## config.mk

```make
export PLATFORM = ihp-sg13g2
export DESIGN_NAME = prefetch_queue
export DESIGN_NICKNAME = d
export VERILOG_FILES = /design/src/rtl/prefetch_queue.sv
export SDC_FILE = /design/constraint.sdc
export NUM_CORES = 1
export LEC_CHECK = 0
export ABC_AREA = 1
export BUFFER_PORTS_ARGS = -buffer_cell sg13g2_buf_2
export CAP_MARGIN = 25
export CORE_ASPECT_RATIO = 1.25
export CORE_MARGIN = 25
export CORE_UTILIZATION = 62
export DETAILED_ROUTE_END_ITERATION = 12
export MAX_ROUTING_LAYER = Metal4
export PLACE_DENSITY_LB_ADDON = 0.05
export SETUP_SLACK_MARGIN = 0.15
export SLEW_MARGIN = 30
export SYNTH_ARGS = -nofsm -noshare
export SYNTH_HDL_FRONTEND = slang
export SYNTH_SLANG_ARGS = --single-unit
export TNS_END_PERCENT = 10
```

## constraint.sdc

```tcl
create_clock -name phi1 -period 7.8 [get_ports phi1]
set_clock_uncertainty 0.1 [all_clocks]
set_input_delay 0.78 -clock phi1 [delete_from_list [all_inputs] [get_ports phi1]]
set_output_delay 0.78 -clock phi1 [all_outputs]
set_load 0.01 [all_outputs]
```

## src/rtl/prefetch_queue.sv

```systemverilog
// Instruction-byte prefetch FIFO: fetches the reset vector, then streams PC-tagged bytes.
// Optional same-cycle memory-to-head bypass when PREFETCH_BYPASS_EN is defined (assumes ADDR_WIDTH == 2*REG_WIDTH).
module prefetch_queue #(
  parameter int                    REG_WIDTH  = 8,
  parameter int                    ADDR_WIDTH = 16,
  parameter int                    DEPTH      = 4,
  parameter logic [ADDR_WIDTH-1:0] VEC_ADDR   = 16'hFFFC
) (
  input  logic                         phi1,
  input  logic                         reset,
  input  logic                         flush,
  input  logic [ADDR_WIDTH-1:0]        flush_addr,
  output logic                         mem_rd,
  output logic [ADDR_WIDTH-1:0]        mem_addr,
  input  logic                         mem_ack,
  input  logic [REG_WIDTH-1:0]         mem_data,
  input  logic                         pop,
  output logic                         head_valid,
  output logic [REG_WIDTH-1:0]         head_data,
  output logic [ADDR_WIDTH-1:0]        head_pc,
  output logic [$clog2(DEPTH+1)-1:0]   count,
  output logic                         running
);

  localparam int PW = $clog2(DEPTH);
  localparam int CW = $clog2(DEPTH+1);
  localparam logic [CW-1:0]         DEPTH_C = CW'(DEPTH);
  localparam logic [PW-1:0]         ONE_P   = PW'(1);
  localparam logic [ADDR_WIDTH-1:0] ONE_A   = ADDR_WIDTH'(1);

  typedef enum logic [1:0] {VLO, VHI, RUN} state_t;

  state_t                state, state_next;
  logic [ADDR_WIDTH-1:0] fetch_pc, fetch_pc_next;
  logic [REG_WIDTH-1:0]  data_q [DEPTH];
  logic [ADDR_WIDTH-1:0] pc_q   [DEPTH];
  logic [PW-1:0]         wr_ptr, rd_ptr;
  logic [CW-1:0]         count_next;
  logic                  mem_rd_next;
  logic                  acked, bypass_hit, do_push, do_pop;

  // An ack only counts against an outstanding request; a late ack after reset is ignored.
  assign acked = mem_rd && mem_ack;

`ifdef PREFETCH_BYPASS_EN
  assign bypass_hit = (state == RUN) && acked && !flush && (count == '0);
  assign head_valid = (count != '0) || bypass_hit;
  assign head_data  = bypass_hit ? mem_data : data_q[rd_ptr];
  assign head_pc    = bypass_hit ? fetch_pc : pc_q[rd_ptr];
`else
  assign bypass_hit = 1'b0;
  assign head_valid = (count != '0);
  assign head_data  = data_q[rd_ptr];
  assign head_pc    = pc_q[rd_ptr];
`endif

  assign do_pop  = pop && (count != '0) && !flush;
  assign do_push = (state == RUN) && acked && !flush && (count != DEPTH_C) && !(bypass_hit && pop);

  always_ff @(posedge phi1 or posedge reset) begin
    if (reset) begin
      state    <= VLO;
      fetch_pc <= '0;
    end else begin
      state    <= state_next;
      fetch_pc <= fetch_pc_next;
    end
  end

  // Flush overrides any same-cycle ack, including during the vector fetch.
  always_comb begin
    state_next    = state;
    fetch_pc_next = fetch_pc;
    if (flush) begin
      state_next    = RUN;
      fetch_pc_next = flush_addr;
    end else if (acked) begin
      case (state)
        VLO: begin
          fetch_pc_next[REG_WIDTH-1:0] = mem_data;
          state_next                   = VHI;
        end
        VHI: begin
          fetch_pc_next[ADDR_WIDTH-1:REG_WIDTH] = mem_data;
          state_next                            = RUN;
        end
        RUN: begin
          if (count != DEPTH_C) fetch_pc_next = fetch_pc + ONE_A;
        end
        default: state_next = VLO;
      endcase
    end
  end

  always_comb begin
    mem_addr = fetch_pc;
    running  = 1'b0;
    case (state)
      VLO:     mem_addr = VEC_ADDR;
      VHI:     mem_addr = VEC_ADDR + ONE_A;
      RUN:     running  = 1'b1;
      default: mem_addr = fetch_pc;
    endcase
  end

  always_comb begin
    count_next = count;
    if (flush) count_next = '0;
    else if (do_push && !do_pop) count_next = count + CW'(1);
    else if (do_pop && !do_push) count_next = count - CW'(1);
  end

  // A raised request is held until acked; otherwise request whenever there is room.
  always_comb begin
    if (mem_rd && !mem_ack) mem_rd_next = 1'b1;
    else if (state_next != RUN) mem_rd_next = 1'b1;
    else mem_rd_next = (count_next != DEPTH_C);
  end

  always_ff @(posedge phi1 or posedge reset) begin
    if (reset) begin
      mem_rd <= 1'b0;
      count  <= '0;
      wr_ptr <= '0;
      rd_ptr <= '0;
      for (int i = 0; i < DEPTH; i++) begin
        data_q[i] <= '0;
        pc_q[i]   <= '0;
      end
    end else begin
      mem_rd <= mem_rd_next;
      count  <= count_next;
      if (flush) begin
        wr_ptr <= '0;
        rd_ptr <= '0;
      end else begin
        if (do_push) begin
          data_q[wr_ptr] <= mem_data;
          pc_q[wr_ptr]   <= fetch_pc;
          wr_ptr         <= wr_ptr + ONE_P;
        end
        if (do_pop) rd_ptr <= rd_ptr + ONE_P;
      end
    end
  end

endmodule
```

==> results by group, run 1 <==
STA
  – Pins over their fanout limit: 1
  – Achievable Freq: 382 MHz
  – Final count of hold timing violations: 0
  – Max-Slew Margin vs Limit: 85.9%
  – Worst hold margin: 187 ps
  – Setup TNS Final: 0 ps
  – Pins Over Slew Limit: 0
  – Final Worst Setup Slack: 5180 ps
  – Minimum period implied by the final worst setup slack: 2620 ps
  – Unrepaired setup endpoints after global routing: false
  – Setup-violating endpoint count in the final report: 0
  – Transition time at the pin with the least slew margin: 354 ps
  – Period utilization: 33.6%

Placed design
  – PortBufs: 74
  – Total placed instance area: 0.0117 sq mm
  – Placer congestion estimate: 0.639
  – Placed insts: 815
  – Setup WS pre-CTS: 5460 ps
  – HPWL reported at the end of detailed placement: 18000 um

Pwr
  – Leakage power: 324 nW
  – Post-layout total power: 2.38 mW
  – Worst IR Drop VDD: 8770 uV
  – Power per unit of standard cell area: 180 mW/mm^2

Floorplanning
  – Std-Cell Core Area: 0.0169 sq mm
  – Vert. Die Dim: 198 um
  – Chip width: 168 um
  – Die ar.: 0.0333 sq mm
  – Starting utilization of the core area: 64.3%
  – Tapcell Cnt: 0
  – Top-Level Pins: 75
  – Number of cell rows: 38

Yosys
  – Combined area of all synthesized cells: 0.0109 sq mm
  – Number of synthesized register bits: 122
  – Post-synthesis average cell area: 15.4 sq um
  – Cell variety after synth: 25
  – Cells after Synth: 707
  – Post-synthesis net count: 736
  – Synthesis warning total: 1
  – Portion of the post-synthesis area used by sequential elements: 55.1%

Clock network
  – Post-CTS setup buffers: 0
  – CTS Sinks: 122
  – Latest clock arrival within the worst-skew pair: 370 ps
  – H-tree depth: 5
  – Clock transition at the registers of the reported paths: 20 ps
  – Hold-fix buffers, CTS: 0
  – Total clock buffers created by CTS: 49
  – TritonCTS clock tree: done
  – Resized Gates After CTS: 0
  – Maximum root-to-sink buffer count: 3
  – CTS root buf: sg13g2_buf_8

Critical path
  – Worst flop-to-flop path startpoint: fetch_pc[0]
  – CP required: 6920 ps
  – Startpoint type of the worst setup path: register
  – Critical Path Sink Type: output pin
  – RR Endpoint: fetch_pc[15]
  – Register-to-Register Path Depth: 12
  – Category of the critical setup timing path: reg2out
  – Worst path arrival time: 1740 ps
  – Crit-path max FO: 8
  – Reg-to-reg setup timing slack: 5750 ps

Layout
  – Leading cell type in the layout, fill and taps excluded: sg13g2_nand2_1
  – Final design instance area without fill: 0.0133 sq mm
  – Leading cell types in the layout, fill and taps excluded: sg13g2_nand2_1, sg13g2_dfrbpq_1, sg13g2_a21oi_1, sg13g2_buf_1, sg13g2_buf_2
  – Antenna diode count: 0
  – Area Growth Syn to Fin: 22.1%
  – Fraction of layout instances using a drive strength above 1: 16.4%
  – Post-Layout Cell Count: 870
  – Final Core Density: 78.5%
  – Post-layout net count: 895

Route
  – Count of routing violations after the opening detailed-route iteration: 418
  – Drc violations: 0
  – Number of detailed-routing iterations run before antenna repair: 5
  – Via Count: 5690
  – Via/cell ratio: 6.54
  – Count of nets left with antenna violations after detail routing: 0
  – Per-cell routed wire length: 27.6 um
  – Total routed wirelength: 24000 um

Global route
  – Number of antenna violations at the first check in global routing: 0
  – Number of global-route vias before repair: 5650
  – Wire length of the first global-routing pass: 37700 um
  – Total congestion overflow after global routing: 0
  – GRT Util Overall: 13.6%
  – Largest net degree at the start of global routing: 17

Worst hold path
  – Hold Crit Depth: 2
  – Worst min-delay path endpoint: pc_q[7]
  – Worst hold path startpoint: pc_q[7]
  – Type of the tightest min-delay check: reg2reg

Run
  – Max Cap Violations: 0

Status
  – Violations in the final reports: fanout limit
  – Outcome: finished with violations
cell usage after synthesis:
library cell	number	area, sq um
sg13g2_a22oi_1	35	380
sg13g2_a21o_1	3	38.1
sg13g2_inv_2	6	43.5
sg13g2_nor3_2	5	81.6
sg13g2_and2_1	2	18.1
sg13g2_buf_4	3	43.5
sg13g2_nand2_2	6	65.3
sg13g2_and3_1	5	63.5
sg13g2_nor3_1	5	45.4
sg13g2_nand3_1	21	191
sg13g2_nand4_1	3	32.7
sg13g2_a221oi_1	1	14.5
sg13g2_buf_2	9	81.6
sg13g2_nand2b_1	6	54.4
sg13g2_buf_8	1	23.6
sg13g2_a21oi_1	113	1030
sg13g2_o21ai_1	68	617
sg13g2_nor2_2	2	21.8
sg13g2_inv_1	47	256
sg13g2_nor2b_1	3	27.2
sg13g2_nand2_1	141	1020
sg13g2_inv_4	1	10.9
sg13g2_nor2_1	65	472
sg13g2_buf_1	34	247
sg13g2_dfrbpq_1	122	5980
metal layers:
layer,GRT usage [%],vias to the layer above,wire length [um]
Metal1,-,2809,-
Metal2,25.1,2694,12200
Metal3,15.1,187,10700
Metal4,0.202,0,1140
Metal5,-,-,0
registers in the layout (all words and copies together) (netlist names):
signal and cells:
pc_q 64, data_q 32, fetch_pc 16, count 3
rd_ptr 2, state 2, wr_ptr 2, mem_rd 1
cell families after synthesis:
logic type	share of synthesized area [%]
and+or+nand+nor	19.3
DFF	55.1
AOI/OAI and AO/OA	19.1
buffers and inverters	6.50
critical path, cell delays in order (launching register included):
cell and delay [ps]:
sg13g2_dfrbpq_1 220, sg13g2_inv_1 150, sg13g2_buf_1 150, sg13g2_buf_1 180
sg13g2_buf_1 200, sg13g2_buf_1 190, sg13g2_nand2_1 90, sg13g2_a22oi_1 100
sg13g2_buf_2 110
worst max-delay path by stage:
stage	slack [ps]	to	from	cells after the start
floorplan	4620	count[0]	reset	1
global placement	5520	data_q[0]	mem_ack	10
detailed placement	5460	pc_q[20]	mem_ack	12
CTS	5210	head_pc[3]	rd_ptr[0]	8
global route	5070	head_pc[3]	rd_ptr[0]	8
finish	5180	head_pc[3]	rd_ptr[0]	8
report_power, final:
part           internal (mW)  switching (mW)
combinational          0.137           0.200
clock                  0.609           0.241
sequential              1.12          0.0745
final cells by class:
class / count / area, sq um
clock inverter: 6 / 32.7
sequential: 122 / 5980
multi-input combinational: 484 / 4170
clock buffer: 49 / 1500
inverter: 54 / 310
timing repair buffer: 155 / 1260
fill: 727 / 3640
Power figures use the tool's default switching activity.
==> run 2: changes to the inputs <==
CORE_UTILIZATION = 52   (was 62)
clock period = 2.4 ns   (was 7.8 ns; I/O delays follow)
==> run 2 against run 1 <==
  * The run still ends with fanout limit unresolved
  * Critical path depth is 2 lower
  * Clock-buffer cell count stayed put
  * Design area is 0.67% higher
  * Register-to-register slack worse by 5200 ps
  * Flip-flop and latch count stayed put
  * Cell count is 0.92% higher
  * Die area is 14% higher
  * Highest routed layer unchanged
==> results by group, run 2 (same netlist as run 1, synthesis figures left out) <==
Layout
  – Leading cell types in the layout, fill and taps excluded: sg13g2_nand2_1, sg13g2_dfrbpq_1, sg13g2_a21oi_1, sg13g2_buf_1, sg13g2_buf_2
  – Post-layout net count: 903
  – Fraction of layout instances using a drive strength above 1: 16.7%
  – Area Growth Syn to Fin: 22.9%
  – Leading cell type in the layout, fill and taps excluded: sg13g2_nand2_1
  – Number of flip-flops in the largest register: 64
  – Most flops, register: pc_q
  – Final Core Density: 65.3%
  – Registers with the most flip-flops: pc_q: 64 flops, data_q: 32 flops, fetch_pc: 16 flops
  – Antenna diode count: 0

Clock network
  – Maximum root-to-sink buffer count: 3
  – Clock transition at the registers of the reported paths: 20 ps
  – CTS root buf: sg13g2_buf_8
  – Resized Gates After CTS: 0
  – Latest clock arrival within the worst-skew pair: 360 ps
  – TritonCTS clock tree: done
  – CTS Sinks: 122
  – Total clock buffers created by CTS: 49
  – H-tree depth: 5

Route
  – Drc violations: 0
  – Top Layer Used: Metal4
  – Count of routing violations after the opening detailed-route iteration: 367
  – DRT Metal2 WL: 12500 um
  – Wire length on Metal3: 10800 um
  – Per-cell routed wire length: 27.5 um
  – Count of nets left with antenna violations after detail routing: 0
  – Total routed wirelength: 24200 um
  – Via/cell ratio: 6.33
  – Metal4 wirelength from detailed routing: 900 um
  – Number of detailed-routing iterations run before antenna repair: 5
  – Via Count: 5561

Floorplanning
  – Std-Cell Core Area: 0.0204 sq mm
  – Die ar.: 0.0379 sq mm
  – Vert. Die Dim: 212 um
  – Tapcell Cnt: 0
  – Starting utilization of the core area: 53.1%
  – Chip width: 179 um
  – Number of cell rows: 42
  – Top-Level Pins: 75

Worst hold path
  – Worst hold path startpoint: flush_addr[2]
  – Worst min-delay path endpoint: fetch_pc[2]
  – Hold Crit Depth: 3
  – Type of the tightest min-delay check: in2reg

Pwr
  – Leakage power: 525 nW
  – Worst IR Drop VDD: 19300 uV
  – Power per unit of standard cell area: 579 mW/mm^2
  – Post-layout total power: 7.73 mW

Global route
  – Number of global-route vias before repair: 5733
  – Largest net degree at the start of global routing: 17
  – Total congestion overflow after global routing: 0
  – GRT Util Overall: 12.1%
  – Number of antenna violations at the first check in global routing: 0
  – Wire length of the first global-routing pass: 38400 um

STA
  – Transition time at the pin with the least slew margin: 303 ps
  – Pins over their fanout limit: 1
  – Minimum period implied by the final worst setup slack: 1890 ps
  – Worst hold margin: 29.9 ps
  – Final count of hold timing violations: 0
  – Setup TNS Final: 0 ps
  – Pins Over Slew Limit: 0
  – Unrepaired setup endpoints after global routing: false
  – Setup-violating endpoint count in the final report: 0
  – Max-Slew Margin vs Limit: 87.9%
  – Period utilization: 78.7%
  – Achievable Freq: 530 MHz

Critical path
  – RR Endpoint: fetch_pc[15]
  – Worst flop-to-flop path startpoint: fetch_pc[0]
  – Crit-path max FO: 8
  – Reg-to-reg setup timing slack: 550 ps
  – Worst path arrival time: 1550 ps
  – Maximum single-stage delay on the critical path: 250 ps
  – Startpoint type of the worst setup path: register
  – Critical Path Sink Type: output pin
  – Critical-path top delay cell: sg13g2_dfrbpq_1
  – Cell-by-cell trace of the critical path: inv_1 > buf_1 > buf_1 > a21oi_1 > a22oi_1 > buf_2
  – CP required: 2060 ps
  – Register-to-Register Path Depth: 12
  – Crit-path most repeated cell: sg13g2_buf_1
  – Category of the critical setup timing path: reg2out

Placed design
  – Placer congestion estimate: 0.666
  – HPWL reported at the end of detailed placement: 18300 um
  – PortBufs: 74

Status
  – Outcome: finished with violations
  – Violations in the final reports: fanout limit

Run
  – Max Cap Violations: 0
==> run 2: how the worst max path moves through the flow <==
stage                      startpoint            to  slack, ps  depth (start not counted)
after detailed placement  fetch_pc[1]  fetch_pc[15]        570                         12
after floorplan                 reset      count[0]        780                          1
after CTS                   rd_ptr[1]   head_pc[10]        480                          6
after global routing      fetch_pc[0]  fetch_pc[15]        340                         12
final                       rd_ptr[1]   head_pc[10]        510                          6
after global placement    fetch_pc[1]  fetch_pc[15]        560                         12
==> run 2: critical path, delay by kind of cell (launching register included) <==
| kind | cells | cell delay [ps] |
|---|---|---|
| DFF | 1 | 250 |
| buffers and inverters | 4 | 740 |
| AOI/OAI and AO/OA | 2 | 190 |
==> run 2: timing repair <==
| action | CTS | global route |
|---|---|---|
| setup buffers | 0 | 0 |
| endpoints found under the hold margin | 2 | 0 |
| hold buffers | 2 | 0 |
==> run 2: final cells by class <==
type | instances | area [sq um]
clock inverter | 6 | 32.7
clock buffer | 49 | 1500
timing repair buffer | 163 | 1350
fill | 1073 | 7080
multi-input combinational | 484 | 4170
inverter | 54 | 312
sequential | 122 | 5980
==> run 2: metrics by stage <==
step,instance area (sq um),std cells,worst slack [ps]
floorplan,10900,707,782
global placement,11800,821,561
detailed placement,11800,821,566
CTS,13300,878,482
global route,13300,878,343
finish,13300,878,511
==> run 2: power breakdown <==
| part | internal (mW) | switching, mW | total, mW |
|---|---|---|---|
| registers | 3.64 | 0.235 | 3.88 |
| clock network | 1.98 | 0.776 | 2.75 |
| logic | 0.449 | 0.646 | 1.10 |
| total | 6.07 | 1.66 | 7.73 |
==> run 2: metal layers <==
layer / global-route usage [%] / up-vias
Metal1: - / 2823
Metal2: 21.6 / 2589
Metal3: 14.0 / 149
Metal4: 0.199 / 0
Metal5: - / -
==> run 3: changes to the inputs <==
CORE_UTILIZATION = 58   (was 52)
clock period = 1.8 ns   (was 2.4 ns; I/O delays follow)
==> run 3 against run 2 <==
  * The flow still finishes with violations (fanout limit)
  * Combinational power increased by 37%
  * Register-to-register slack got worse by 330 ps
  * Global-route usage increased by 1.1 points
  * Flip-flop and latch count unchanged
  * First-iteration DRC count decreased by 11%
  * Utilization grew 10 points
  * Die area is 7.7% lower
  * Non-clock buffer count grew 36
  * Hold slack lost 8.8 ps
  * Largest power group unchanged
==> results by group, run 3 (same netlist as run 1, synthesis figures left out) <==
Status
  – Outcome: finished with violations
  – Violations in the final reports: fanout limit

STA
  – Period utilization: 87.9%
  – Pins over their fanout limit: 1
  – Setup-violating endpoint count in the final report: 0
  – Worst hold margin: 21.0 ps
  – Final count of hold timing violations: 0
  – Unrepaired setup endpoints after global routing: true
  – Setup TNS Final: 0 ps
  – Pins Over Slew Limit: 0
  – Achievable Freq: 632 MHz
  – Transition time at the pin with the least slew margin: 325 ps
  – Max-Slew Margin vs Limit: 87.0%
  – Minimum period implied by the final worst setup slack: 1580 ps

Pwr
  – Worst IR Drop VDD: 10300 uV
  – Post-layout total power: 10.4 mW
  – Leakage power: 391 nW
  – Power per unit of standard cell area: 749 mW/mm^2

Global route
  – Total congestion overflow after global routing: 0
  – Largest net degree at the start of global routing: 17
  – GRT Util Overall: 13.2%
  – Number of global-route vias before repair: 5819
  – Wire length of the first global-routing pass: 38300 um
  – Number of antenna violations at the first check in global routing: 0

Layout
  – Area Growth Syn to Fin: 27.6%
  – Number of flip-flops in the largest register: 64
  – Most flops, register: pc_q
  – Post-Layout Cell Count: 914
  – Area of combinational cells with multiple inputs: 0.00417 sq mm
  – Leading cell types in the layout, fill and taps excluded: sg13g2_nand2_1, sg13g2_dfrbpq_1, sg13g2_a21oi_1, sg13g2_buf_1, sg13g2_buf_2
  – Fraction of layout instances using a drive strength above 1: 18.1%
  – Antenna diode count: 0
  – Number of inserted filler cells in the final layout: 812
  – Leading cell type in the layout, fill and taps excluded: sg13g2_nand2_1
  – Registers with the most flip-flops: pc_q: 64 flops, data_q: 32 flops, fetch_pc: 16 flops
  – Combined flip-flop and latch cell area: 0.00598 sq mm
  – Post-layout net count: 939

Placed design
  – HPWL reported at the end of detailed placement: 18200 um
  – Placed insts: 833
  – Placer congestion estimate: 0.665
  – PortBufs: 74

Clock network
  – Maximum root-to-sink buffer count: 3
  – H-tree depth: 5
  – CTS Sinks: 122
  – Total clock buffers created by CTS: 49
  – TritonCTS clock tree: done
  – Latest clock arrival within the worst-skew pair: 360 ps
  – Clock transition at the registers of the reported paths: 20 ps
  – CTS root buf: sg13g2_buf_8

Floorplanning
  – Starting utilization of the core area: 59.1%
  – Std-Cell Core Area: 0.0184 sq mm
  – Number of cell rows: 40
  – Chip width: 172 um
  – Die ar.: 0.0350 sq mm
  – Tapcell Cnt: 0
  – Vert. Die Dim: 203 um
  – Top-Level Pins: 75

Route
  – Count of nets left with antenna violations after detail routing: 0
  – Drc violations: 0
  – Count of routing violations after the opening detailed-route iteration: 325
  – Number of detailed-routing iterations run before antenna repair: 5
  – Per-cell routed wire length: 26.9 um
  – Via Count: 5755
  – Total routed wirelength: 24500 um
  – Via/cell ratio: 6.30

Critical path
  – Critical-path top delay cell: sg13g2_dfrbpq_1
  – Worst path arrival time: 1300 ps
  – Maximum single-stage delay on the critical path: 210 ps
  – Crit-path most repeated cell: sg13g2_buf_2
  – Category of the critical setup timing path: reg2out
  – Cell-by-cell trace of the critical path: inv_1 > buf_2 > buf_1 > nand2_1 > a22oi_1 > buf_2
  – Startpoint type of the worst setup path: register
  – CP required: 1520 ps
  – Critical Path Sink Type: output pin
  – Crit-path max FO: 8

Worst hold path
  – Type of the tightest min-delay check: in2reg

Run
  – Max Cap Violations: 0
run 3: changes by cell type in the layout (fill, tap and decap cells not counted), moves of 3 or more:
cell / previous run / this run
sg13g2_dlygate4sd3_1: 2 / 18
sg13g2_buf_2: 76 / 85
sg13g2_buf_1: 84 / 90
sg13g2_buf_8: 33 / 37
sg13g2_dfrbpq_1: 122 / 119
sg13g2_dfrbpq_2: 0 / 3
run 3: area by class of cell:
| cell class | count | area share [%] |
|---|---|---|
| Clock inverter | 6 | 0.236 |
| Sequential cell | 122 | 43.2 |
| Clock buffer | 49 | 10.9 |
| Inverter | 54 | 2.28 |
| Multi-Input combinational cell | 484 | 30.1 |
| Timing Repair Buffer | 199 | 13.3 |
run 3: stage by stage:
stage	cell area, sq um	setup WS, ps	util, %
floorplan	10900	242	-
global placement	11900	176	64.9
detailed placement	11900	118	64.9
CTS	13800	120	75.0
global route	13900	99.0	75.4
finish	13900	218	75.4
run 3: power breakdown:
group / internal [mW] / switching, mW
Sequential: 4.86 / 0.314
Combinational: 0.636 / 0.872
Clock: 2.64 / 1.05
Total: 8.14 / 2.23
run 3: per-layer routing:
metal / wire length, um / GRT usage (%)
Metal3: 10600 / 14.9
Metal4: 897 / 0.277
Metal5: 0 / -
Metal2: 13000 / 23.8
run 3: repair_timing:
action                                  in CTS  in global routing
hold buffers                                18                  0
hold endpoints to repair                    36                  0
resized for setup                            3                 14
endpoints found under the setup margin      13                 76
pin swaps                                    6                  8
setup buffers                                3                  5
run 3: path summary, 6_finish.rpt:
check                           cells past startpoint  slack [ps]     startpoint           end
worst max-delay path                                6         220      rd_ptr[0]  head_data[6]
worst min-delay path                                3          20  flush_addr[1]   fetch_pc[1]
worst max register to register                     12         220    fetch_pc[1]  fetch_pc[15]
worst min register to register                      2         190       pc_q[60]      pc_q[60]
max in group asynchronous                           6         630          reset      pc_q[62]
min in group asynchronous                           3         340          reset      pc_q[26]
run 3: worst max-delay path, delay by kind of cell, from the launching register on:
family,cells,cell delay [ps]
DFF,1,210
and+or+nand+nor,1,90
AOI/OAI and AO/OA,1,100
buffers and inverters,4,550
